==> src/rtl/conv3x3_sched_pkg.sv <==
// Shared constants for the 3x3x2-channel convolution scheduler and its PE.
// Also holds the per-tap PE arithmetic so the PE body stays a plain reduction.
package conv3x3_sched_pkg;

    localparam int BIT_W       = 8;
    localparam int PE_IMAGE_W  = 144;
    localparam int PE_KERNEL_W = 144;
    localparam int PE_OUT_W    = 8;
    localparam int KERNEL_TAPS = 18;

    localparam logic [1:0] IDLE  = 2'd0;
    localparam logic [1:0] RUN   = 2'd1;
    localparam logic [1:0] DRAIN = 2'd2;

    // Product bits [11:3], sign-extended; anything above bit 11 is dropped.
    function automatic logic signed [8:0] pe_term(input logic signed [7:0] a,
                                                  input logic signed [7:0] b);
        return 9'((16'(a) * 16'(b)) >>> 3);
    endfunction

endpackage

==> src/rtl/conv3x3_sched_if.sv <==
// Pixel-in and result-out streams of the scheduler.
// Both streams: a beat transfers on a rising clock edge where valid and ready are
// both high; the producer holds valid and data stable until that beat happens.
interface conv3x3_sched_if;
    logic        i_pix_valid;
    logic        o_pix_ready;
    logic [15:0] i_pix_data;
    logic        o_out_valid;
    logic        i_out_ready;
    logic [7:0]  o_out_data;

    modport slave  (input  i_pix_valid, i_pix_data, i_out_ready,
                    output o_pix_ready, o_out_valid, o_out_data);
    modport master (output i_pix_valid, i_pix_data, i_out_ready,
                    input  o_pix_ready, o_out_valid, o_out_data);
endinterface

==> src/rtl/conv3x3_linebuf.sv <==
// Two row buffers plus the 2-channel 3x3 window; o_win is the window as it will
// be after the current pixel is shifted in, so the result can be registered on accept.
module conv3x3_linebuf
    import conv3x3_sched_pkg::*;
#(
    parameter int MAX_W = 16,
    parameter int AW    = 4
) (
    input  logic                  i_clk,
    input  logic                  i_rst,
    input  logic                  i_shift,
    input  logic [AW-1:0]         i_col,
    input  logic [15:0]           i_pix,
    output logic [PE_IMAGE_W-1:0] o_win
);

    logic [15:0]           lb0_q [MAX_W];
    logic [15:0]           lb1_q [MAX_W];
    logic [15:0]           col_src [3];
    logic [PE_IMAGE_W-1:0] win_q, win_d;

    // Tap index = ch*9 + row*3 + col; row 0 is the oldest image row, col 0 the oldest column.
    always_comb begin
        col_src[0] = lb1_q[i_col];
        col_src[1] = lb0_q[i_col];
        col_src[2] = i_pix;
        win_d      = win_q;
        for (int ch = 0; ch < 2; ch++) begin
            for (int r = 0; r < 3; r++) begin
                win_d[(ch*9+r*3)*BIT_W +: BIT_W]   = win_q[(ch*9+r*3+1)*BIT_W +: BIT_W];
                win_d[(ch*9+r*3+1)*BIT_W +: BIT_W] = win_q[(ch*9+r*3+2)*BIT_W +: BIT_W];
                win_d[(ch*9+r*3+2)*BIT_W +: BIT_W] = (ch == 0) ? col_src[r][15:8]
                                                               : col_src[r][7:0];
            end
        end
    end

    assign o_win = win_d;

    always_ff @(posedge i_clk or posedge i_rst) begin
        if (i_rst) begin
            for (int i = 0; i < MAX_W; i++) begin
                lb0_q[i] <= '0;
                lb1_q[i] <= '0;
            end
            win_q <= '0;
        end else if (i_shift) begin
            win_q        <= win_d;
            lb1_q[i_col] <= lb0_q[i_col];
            lb0_q[i_col] <= i_pix;
        end
    end

endmodule

==> src/rtl/conv3x3_pe.sv <==
// Combinational 3x3x2-channel PE: 18 signed 8-bit products, each >>3, summed.
// Only the low 8 bits of the sum leave the PE, so accumulating modulo 2^8 is exact.
module conv3x3_pe
    import conv3x3_sched_pkg::*;
(
    input  logic [PE_IMAGE_W-1:0]  i_image,
    input  logic [PE_KERNEL_W-1:0] i_kernel,
    output logic [PE_OUT_W-1:0]    o_result
);

    always_comb begin
        o_result = '0;
        for (int i = 0; i < KERNEL_TAPS; i++) begin
            o_result = o_result + 8'(pe_term(i_image[i*BIT_W +: BIT_W],
                                             i_kernel[i*BIT_W +: BIT_W]));
        end
    end

endmodule

==> src/rtl/conv3x3_sched.sv <==
// Streaming scheduler: loads 18 weights in IDLE, walks a raster 2-channel image in
// RUN, emits one registered PE result per valid (no-padding) window position.
module conv3x3_sched
    import conv3x3_sched_pkg::*;
#(
    parameter int MAX_W = 16,
    parameter int DIM_W = 5
) (
    input  logic             i_clk,
    input  logic             i_rst,
    input  logic             i_start,
    input  logic [DIM_W-1:0] i_img_w,
    input  logic [DIM_W-1:0] i_img_h,
    input  logic             i_k_valid,
    input  logic [7:0]       i_k_data,
    conv3x3_sched_if.slave   bus,
    output logic             o_busy,
    output logic             o_done,
    output logic             o_err,
    output logic [1:0]       o_dbg_state
);

    localparam int LB_AW = (MAX_W > 1) ? $clog2(MAX_W) : 1;
    localparam int KI_W  = $clog2(KERNEL_TAPS);

    logic [1:0]             state_q, state_d;
    logic [DIM_W-1:0]       w_q, h_q, row_q, col_q;
    logic [KI_W-1:0]        k_idx_q;
    logic [BIT_W-1:0]       kernel_q [KERNEL_TAPS];
    logic [PE_KERNEL_W-1:0] kernel_flat;
    logic [PE_IMAGE_W-1:0]  win;
    logic [PE_OUT_W-1:0]    pe_result;
    logic                   out_valid_q, done_q, err_q;
    logic [PE_OUT_W-1:0]    out_data_q;
    logic                   legal, pix_ready, accept, pop, last_col, last_pix, emit;

    always_comb begin
        legal     = (i_img_w >= DIM_W'(3)) && (i_img_w <= DIM_W'(MAX_W)) &&
                    (i_img_h >= DIM_W'(3));
        pix_ready = (state_q == RUN) && (!out_valid_q || bus.i_out_ready);
        accept    = bus.i_pix_valid && pix_ready;
        pop       = out_valid_q && bus.i_out_ready;
        last_col  = (col_q == w_q - DIM_W'(1));
        last_pix  = last_col && (row_q == h_q - DIM_W'(1));
        emit      = accept && (row_q >= DIM_W'(2)) && (col_q >= DIM_W'(2));
        kernel_flat = '0;
        for (int i = 0; i < KERNEL_TAPS; i++) kernel_flat[i*BIT_W +: BIT_W] = kernel_q[i];
    end

    always_comb begin
        state_d = state_q;
        case (state_q)
            IDLE:    if (i_start && legal)     state_d = RUN;
            RUN:     if (accept && last_pix)   state_d = DRAIN;
            DRAIN:   if (!out_valid_q || pop)  state_d = IDLE;
            default:                           state_d = IDLE;
        endcase
    end

    conv3x3_linebuf #(.MAX_W(MAX_W), .AW(LB_AW)) u_linebuf (
        .i_clk   (i_clk),
        .i_rst   (i_rst),
        .i_shift (accept),
        .i_col   (col_q[LB_AW-1:0]),
        .i_pix   (bus.i_pix_data),
        .o_win   (win)
    );

    conv3x3_pe u_pe (.i_image(win), .i_kernel(kernel_flat), .o_result(pe_result));

    always_ff @(posedge i_clk or posedge i_rst) begin
        if (i_rst) begin
            state_q     <= IDLE;
            w_q         <= '0;
            h_q         <= '0;
            row_q       <= '0;
            col_q       <= '0;
            k_idx_q     <= '0;
            for (int i = 0; i < KERNEL_TAPS; i++) kernel_q[i] <= '0;
            out_valid_q <= 1'b0;
            out_data_q  <= '0;
            done_q      <= 1'b0;
            err_q       <= 1'b0;
        end else begin
            state_q <= state_d;
            done_q  <= 1'b0;
            err_q   <= 1'b0;
            case (state_q)
                IDLE: begin
                    if (i_k_valid) begin
                        kernel_q[k_idx_q] <= i_k_data;
                        k_idx_q <= (k_idx_q == KI_W'(KERNEL_TAPS-1)) ? '0 : k_idx_q + KI_W'(1);
                    end
                    // A start in the same cycle as a weight write still resets the index.
                    if (i_start && legal) begin
                        w_q     <= i_img_w;
                        h_q     <= i_img_h;
                        row_q   <= '0;
                        col_q   <= '0;
                        k_idx_q <= '0;
                    end else if (i_start) begin
                        err_q <= 1'b1;
                    end
                end
                RUN: begin
                    if (accept) begin
                        col_q <= last_col ? '0 : col_q + DIM_W'(1);
                        if (last_col) row_q <= row_q + DIM_W'(1);
                    end
                end
                DRAIN: if (!out_valid_q || pop) done_q <= 1'b1;
                default: ;
            endcase
            if (emit) begin
                out_valid_q <= 1'b1;
                out_data_q  <= pe_result;
            end else if (pop) begin
                out_valid_q <= 1'b0;
            end
        end
    end

    assign bus.o_pix_ready = pix_ready;
    assign bus.o_out_valid = out_valid_q;
    assign bus.o_out_data  = out_data_q;
    assign o_busy          = (state_q == RUN) || (state_q == DRAIN);
    assign o_done          = done_q;
    assign o_err           = err_q;
    assign o_dbg_state     = state_q;

endmodule

==> src/flat_wrapper.sv <==
// flat-port wrapper written by rule: the top's interface ports become plain ports
module conv3x3_sched_flat import conv3x3_sched_pkg::*;
#(
    parameter int MAX_W = 16,
    parameter int DIM_W = 5
)
  (i_clk, i_rst, i_start, i_img_w, i_img_h, i_k_valid, i_k_data, o_busy, o_done, o_err, o_dbg_state, bus_i_pix_valid, bus_i_pix_data, bus_i_out_ready, bus_o_pix_ready, bus_o_out_valid, bus_o_out_data);
  conv3x3_sched_if bus_i ();
  input  logic i_clk;
  input  logic i_rst;
  input  logic i_start;
  input  logic [DIM_W-1:0] i_img_w;
  input  logic [DIM_W-1:0] i_img_h;
  input  logic i_k_valid;
  input  logic [7:0] i_k_data;
  output logic o_busy;
  output logic o_done;
  output logic o_err;
  output logic [1:0] o_dbg_state;
  input wire logic [$bits(bus_i.i_pix_valid)-1:0] bus_i_pix_valid;
  input wire logic [$bits(bus_i.i_pix_data)-1:0] bus_i_pix_data;
  input wire logic [$bits(bus_i.i_out_ready)-1:0] bus_i_out_ready;
  output wire logic [$bits(bus_i.o_pix_ready)-1:0] bus_o_pix_ready;
  output wire logic [$bits(bus_i.o_out_valid)-1:0] bus_o_out_valid;
  output wire logic [$bits(bus_i.o_out_data)-1:0] bus_o_out_data;
  assign bus_i.i_pix_valid = bus_i_pix_valid;
  assign bus_i.i_pix_data = bus_i_pix_data;
  assign bus_i.i_out_ready = bus_i_out_ready;
  assign bus_o_pix_ready = bus_i.o_pix_ready;
  assign bus_o_out_valid = bus_i.o_out_valid;
  assign bus_o_out_data = bus_i.o_out_data;
  conv3x3_sched #(.MAX_W(MAX_W), .DIM_W(DIM_W)) u_core (.i_clk(i_clk), .i_rst(i_rst), .i_start(i_start), .i_img_w(i_img_w), .i_img_h(i_img_h), .i_k_valid(i_k_valid), .i_k_data(i_k_data), .bus(bus_i), .o_busy(o_busy), .o_done(o_done), .o_err(o_err), .o_dbg_state(o_dbg_state));
endmodule
==> config.mk <==
export PLATFORM = asap7
export DESIGN_NAME = conv3x3_sched_flat
export DESIGN_NICKNAME = d
export VERILOG_FILES = /design/src/rtl/conv3x3_sched_pkg.sv /design/src/rtl/conv3x3_sched_if.sv /design/src/rtl/conv3x3_linebuf.sv /design/src/rtl/conv3x3_pe.sv /design/src/rtl/conv3x3_sched.sv /design/src/flat_wrapper.sv
export SDC_FILE = /design/constraint.sdc
export NUM_CORES = 2
export LEC_CHECK = 0
export BUFFER_PORTS_ARGS = -buffer_cell BUFx2_ASAP7_75t_R
export CELL_PAD_IN_SITES_DETAIL_PLACEMENT = 0
export CELL_PAD_IN_SITES_GLOBAL_PLACEMENT = 1
export CORE_ASPECT_RATIO = 0.9
export CORE_UTILIZATION = 40
export CORNER = TC
export DETAILED_ROUTE_END_ITERATION = 7
export PLACE_DENSITY = 0.81
export SYNTH_ARGS = -nofsm -noshare
export SYNTH_HDL_FRONTEND = slang
export SYNTH_SLANG_ARGS = --single-unit
==> constraint.sdc <==
# times in ps, capacitances in fF
create_clock -name i_clk -period 2540 [get_ports i_clk]
set_input_delay 254 -clock i_clk [delete_from_list [all_inputs] [get_ports i_clk]]
set_output_delay 254 -clock i_clk [all_outputs]
set_load 0.5 [all_outputs]
==> impl_metrics.toml <==
[setup_path]
path_delay_family = "adder cells"
critPathMostFrequentCell = "FAx1"
crit_cells = 39
worstSetupEndpointType = "register"
r2r_slack_ps = 705
reg2reg_depth = 39
cp.arrival_ps = 1904
startpoint = "u_core.col_q[1]$_DFFE_PP0P_"
worst-path-buf-inv = 10
cp_max_fo = 161
startpoint_type = "register"
reg2reg_to = "u_core.bus.o_out_data[7]$_DFFE_PP0P_"
critical_path_class = "reg2reg"
cp_slowest_cell = "INVx2"
crit_required_ps = 2609
crit_path_max_incr_delay_ps = 115
regToRegStartpoint = "u_core.col_q[1]$_DFFE_PP0P_"

[job]
cap_violations = 0

[sta]
finalSetupViolations = 0
setup_tns_ps = 0
fmax_mhz = 545
period_minus_slack_ps = 1835
fin_crit_sh_pct = 72.3
finClkSkew_ps = 17.3
slew_headroom_pct = 7.61
timing_hold_violations_final = 0
tightestPinTransition_ps = 296
fin_hold_ws_ps = 69.9
maxSlewViolCount = 0
rsz0062_at_grt = "no"

[clock_network]
cts_tree = "done"
cts.reportedPaths.clkPinSlew_ps = 17
cts_root_buf = "BUFx16f"
htree_levels = 2
clock-sinks = 790
clk_latency_ps = 101
hold_buffers = 0
cts_buffers = 46
clk_path_buf_depth = 3
postCtsSetupRepairBufs = 0
ctsResizeCount = 0

[global_route]
grt_pass1_vias = 58209
grt_pass1_wl_mm = 35.6
grt_overflow = 0
grt_max_degree = 162
groute.usage.overall_pct = 10.9

[worst_hold_path]
hold_path_class = "reg2reg"
holdPathStages = 2
min_to = "u_core.u_linebuf.lb1_q[94]$_DFFE_PP0P_"
hold_path_startpoint = "u_core.u_linebuf.lb1_q[94]$_DFFE_PP0P_"

[route]
drc = 0
wl_mm = 24.1
via_per_inst = 7.72
drtAntennaViolNets = 0
drtPass1Iterations = 5
num_vias = 65303
drt_iter0_drc = 1744
wl_per_cell_um = 2.86

[placement]
gp_congestion = 0.599
dpl_cell_area_um2 = 990
hpwl_mm = 17.1
port_buffers = 54

[die]
die_h_um = 48.8
dieArea_um2 = 2630
rows = 173
ios = 55
die_w_um = 54.0
initial_core_util_pct = 40.1
coreArea_um2 = 2430

[logic_synthesis]
synth.avg_cell_area_um2 = 0.130
synth_area_leader_cell = "DFFASRHQNx1"
synth_area_leaders = "DFFASRHQNx1 (31%), FAx1 (14%), XNOR2x2 (8.1%)"
synth_ff_type = "DFFASRHQNx1"
synthCells = 7488
synth_cell_types = 45
synthesis.area_um2 = 973
async_flop_share_pct = 100
yosysTopAreaCellShare_pct = 30.8
ys_seq_elements = 790
yosysWarnings = 1
synth_seq_area_share_pct = 30.8

[final_layout]
final_util_pct = 41.9
nNetsFinal = 8592
antenna_cells = 0
fin_area_um2 = 1020
drive_above_1_share_pct = 27.7
final_cell_mix = "INVx1 (1218), DFFASRHQNx1 (790), TIEHIx1 (790)"
area_growth_pct = 4.39
layout_commonest_cell = "INVx1"

[status]
status = "finished, final reports clean"
-- Yosys cell counts (all sizes together) (2+ instances only) --
library cell,instances
AO22,5
FA,650
NOR3,3
OR2,238
OA211,163
DFFASRHQN,790
OA33,5
BUF,553
OR3,163
NAND2,727
AO221,3
AO32,6
NOR2,667
AO33,2
AND4,35
AO21,302
AND3,167
OA21,557
OAI22,61
NAND3,2
OR4,58
OAI21,25
OA22,12
AOI21,58
XNOR2,507
OR5,2
XOR2,102
INV,1223
AND2,350
MAJ,50
-- state kept, by name, summed over array words and instances (netlist names) --
signal,flops
u_core.h_q,5
u_core.u_linebuf.win_q,96
u_core.bus.o_out_valid,1
u_core.w_q,5
u_core.o_done,1
u_core.col_q,5
u_core.o_err,1
u_core.u_linebuf.lb0_q,256
u_core.kernel_flat,144
u_core.o_dbg_state,2
u_core.bus.o_out_data,8
u_core.row_q,5
u_core.u_linebuf.lb1_q,256
u_core.k_idx_q,5
-- cell families (layout without fill, tap and decap cells) --
kind of cell	after synthesis	after routing	share of synthesized area (%)
xor gates and xnor gates	609	609	10.1
AOI/OAI and AO/OA	1199	1199	12.9
and+or+nand+nor	2413	2413	21.9
adders and majority gates	700	700	14.3
buffers and inverters	1776	1435	10.0
other	1	790	0.00449
DFF	790	790	30.8
-- stage by stage --
| stage | worst slack [ps] | instances |
|---|---|---|
| 2_1_floorplan | 69.7 | 8277 |
| 3_3_place_gp | 714 | 8374 |
| 3_5_place_dp | 687 | 8374 |
| 4_1_cts | 673 | 8456 |
| 5_1_grt | 657 | 8457 |
| 6_report | 705 | 8457 |
-- worst max-delay path by stage --
| stage | slack (ps) | to |
|---|---|---|
| 2_1_floorplan | 70 | u_core.bus.o_out_data[0]$_DFFE_PP0P_ |
| 3_3_place_gp | 714 | u_core.bus.o_out_data[7]$_DFFE_PP0P_ |
| 3_5_place_dp | 687 | u_core.bus.o_out_data[7]$_DFFE_PP0P_ |
| 4_1_cts | 673 | u_core.bus.o_out_data[7]$_DFFE_PP0P_ |
| 5_1_grt | 657 | u_core.bus.o_out_data[7]$_DFFE_PP0P_ |
| 6_report | 705 | u_core.bus.o_out_data[7]$_DFFE_PP0P_ |
-- area by class of cell --
type | count | area (µm²)
timing repair buffer | 130 | 11.4
sequential | 790 | 299
inverter | 1223 | 53.6
clock buffer | 65 | 23.0
tie | 790 | 34.6
fill | 11649 | 1410
clock inverter | 17 | 2.71
multi-input combinational | 4921 | 576
tap | 521 | 15.2
-- layer usage --
| metal | track usage [%] | vias up | wire length, µm |
|---|---|---|---|
| M1 | - | 21507 | - |
| M6 | 0 | 0 | 3 |
| M3 | 21.4 | 4886 | 11600 |
| M4 | 3.12 | 255 | 3520 |
| M7 | 0 | - | 0 |
| M5 | 1.14 | 2 | 357 |
| M2 | 27.6 | 38653 | 8700 |
-- worst reg2reg max path, delay by kind of cell (launching register included) --
kind	cells	stage delay [ps]
xor gates and xnor gates	9	271
buffers and inverters	10	466
DFF	1	61
and+or+nand+nor	4	247
AOI/OAI and AO/OA	2	62
adders and majority gates	14	700
Power is left out: the tool's default activity adds up to more than one toggle a clock period on the data nets, which glitch-free logic cannot reach.
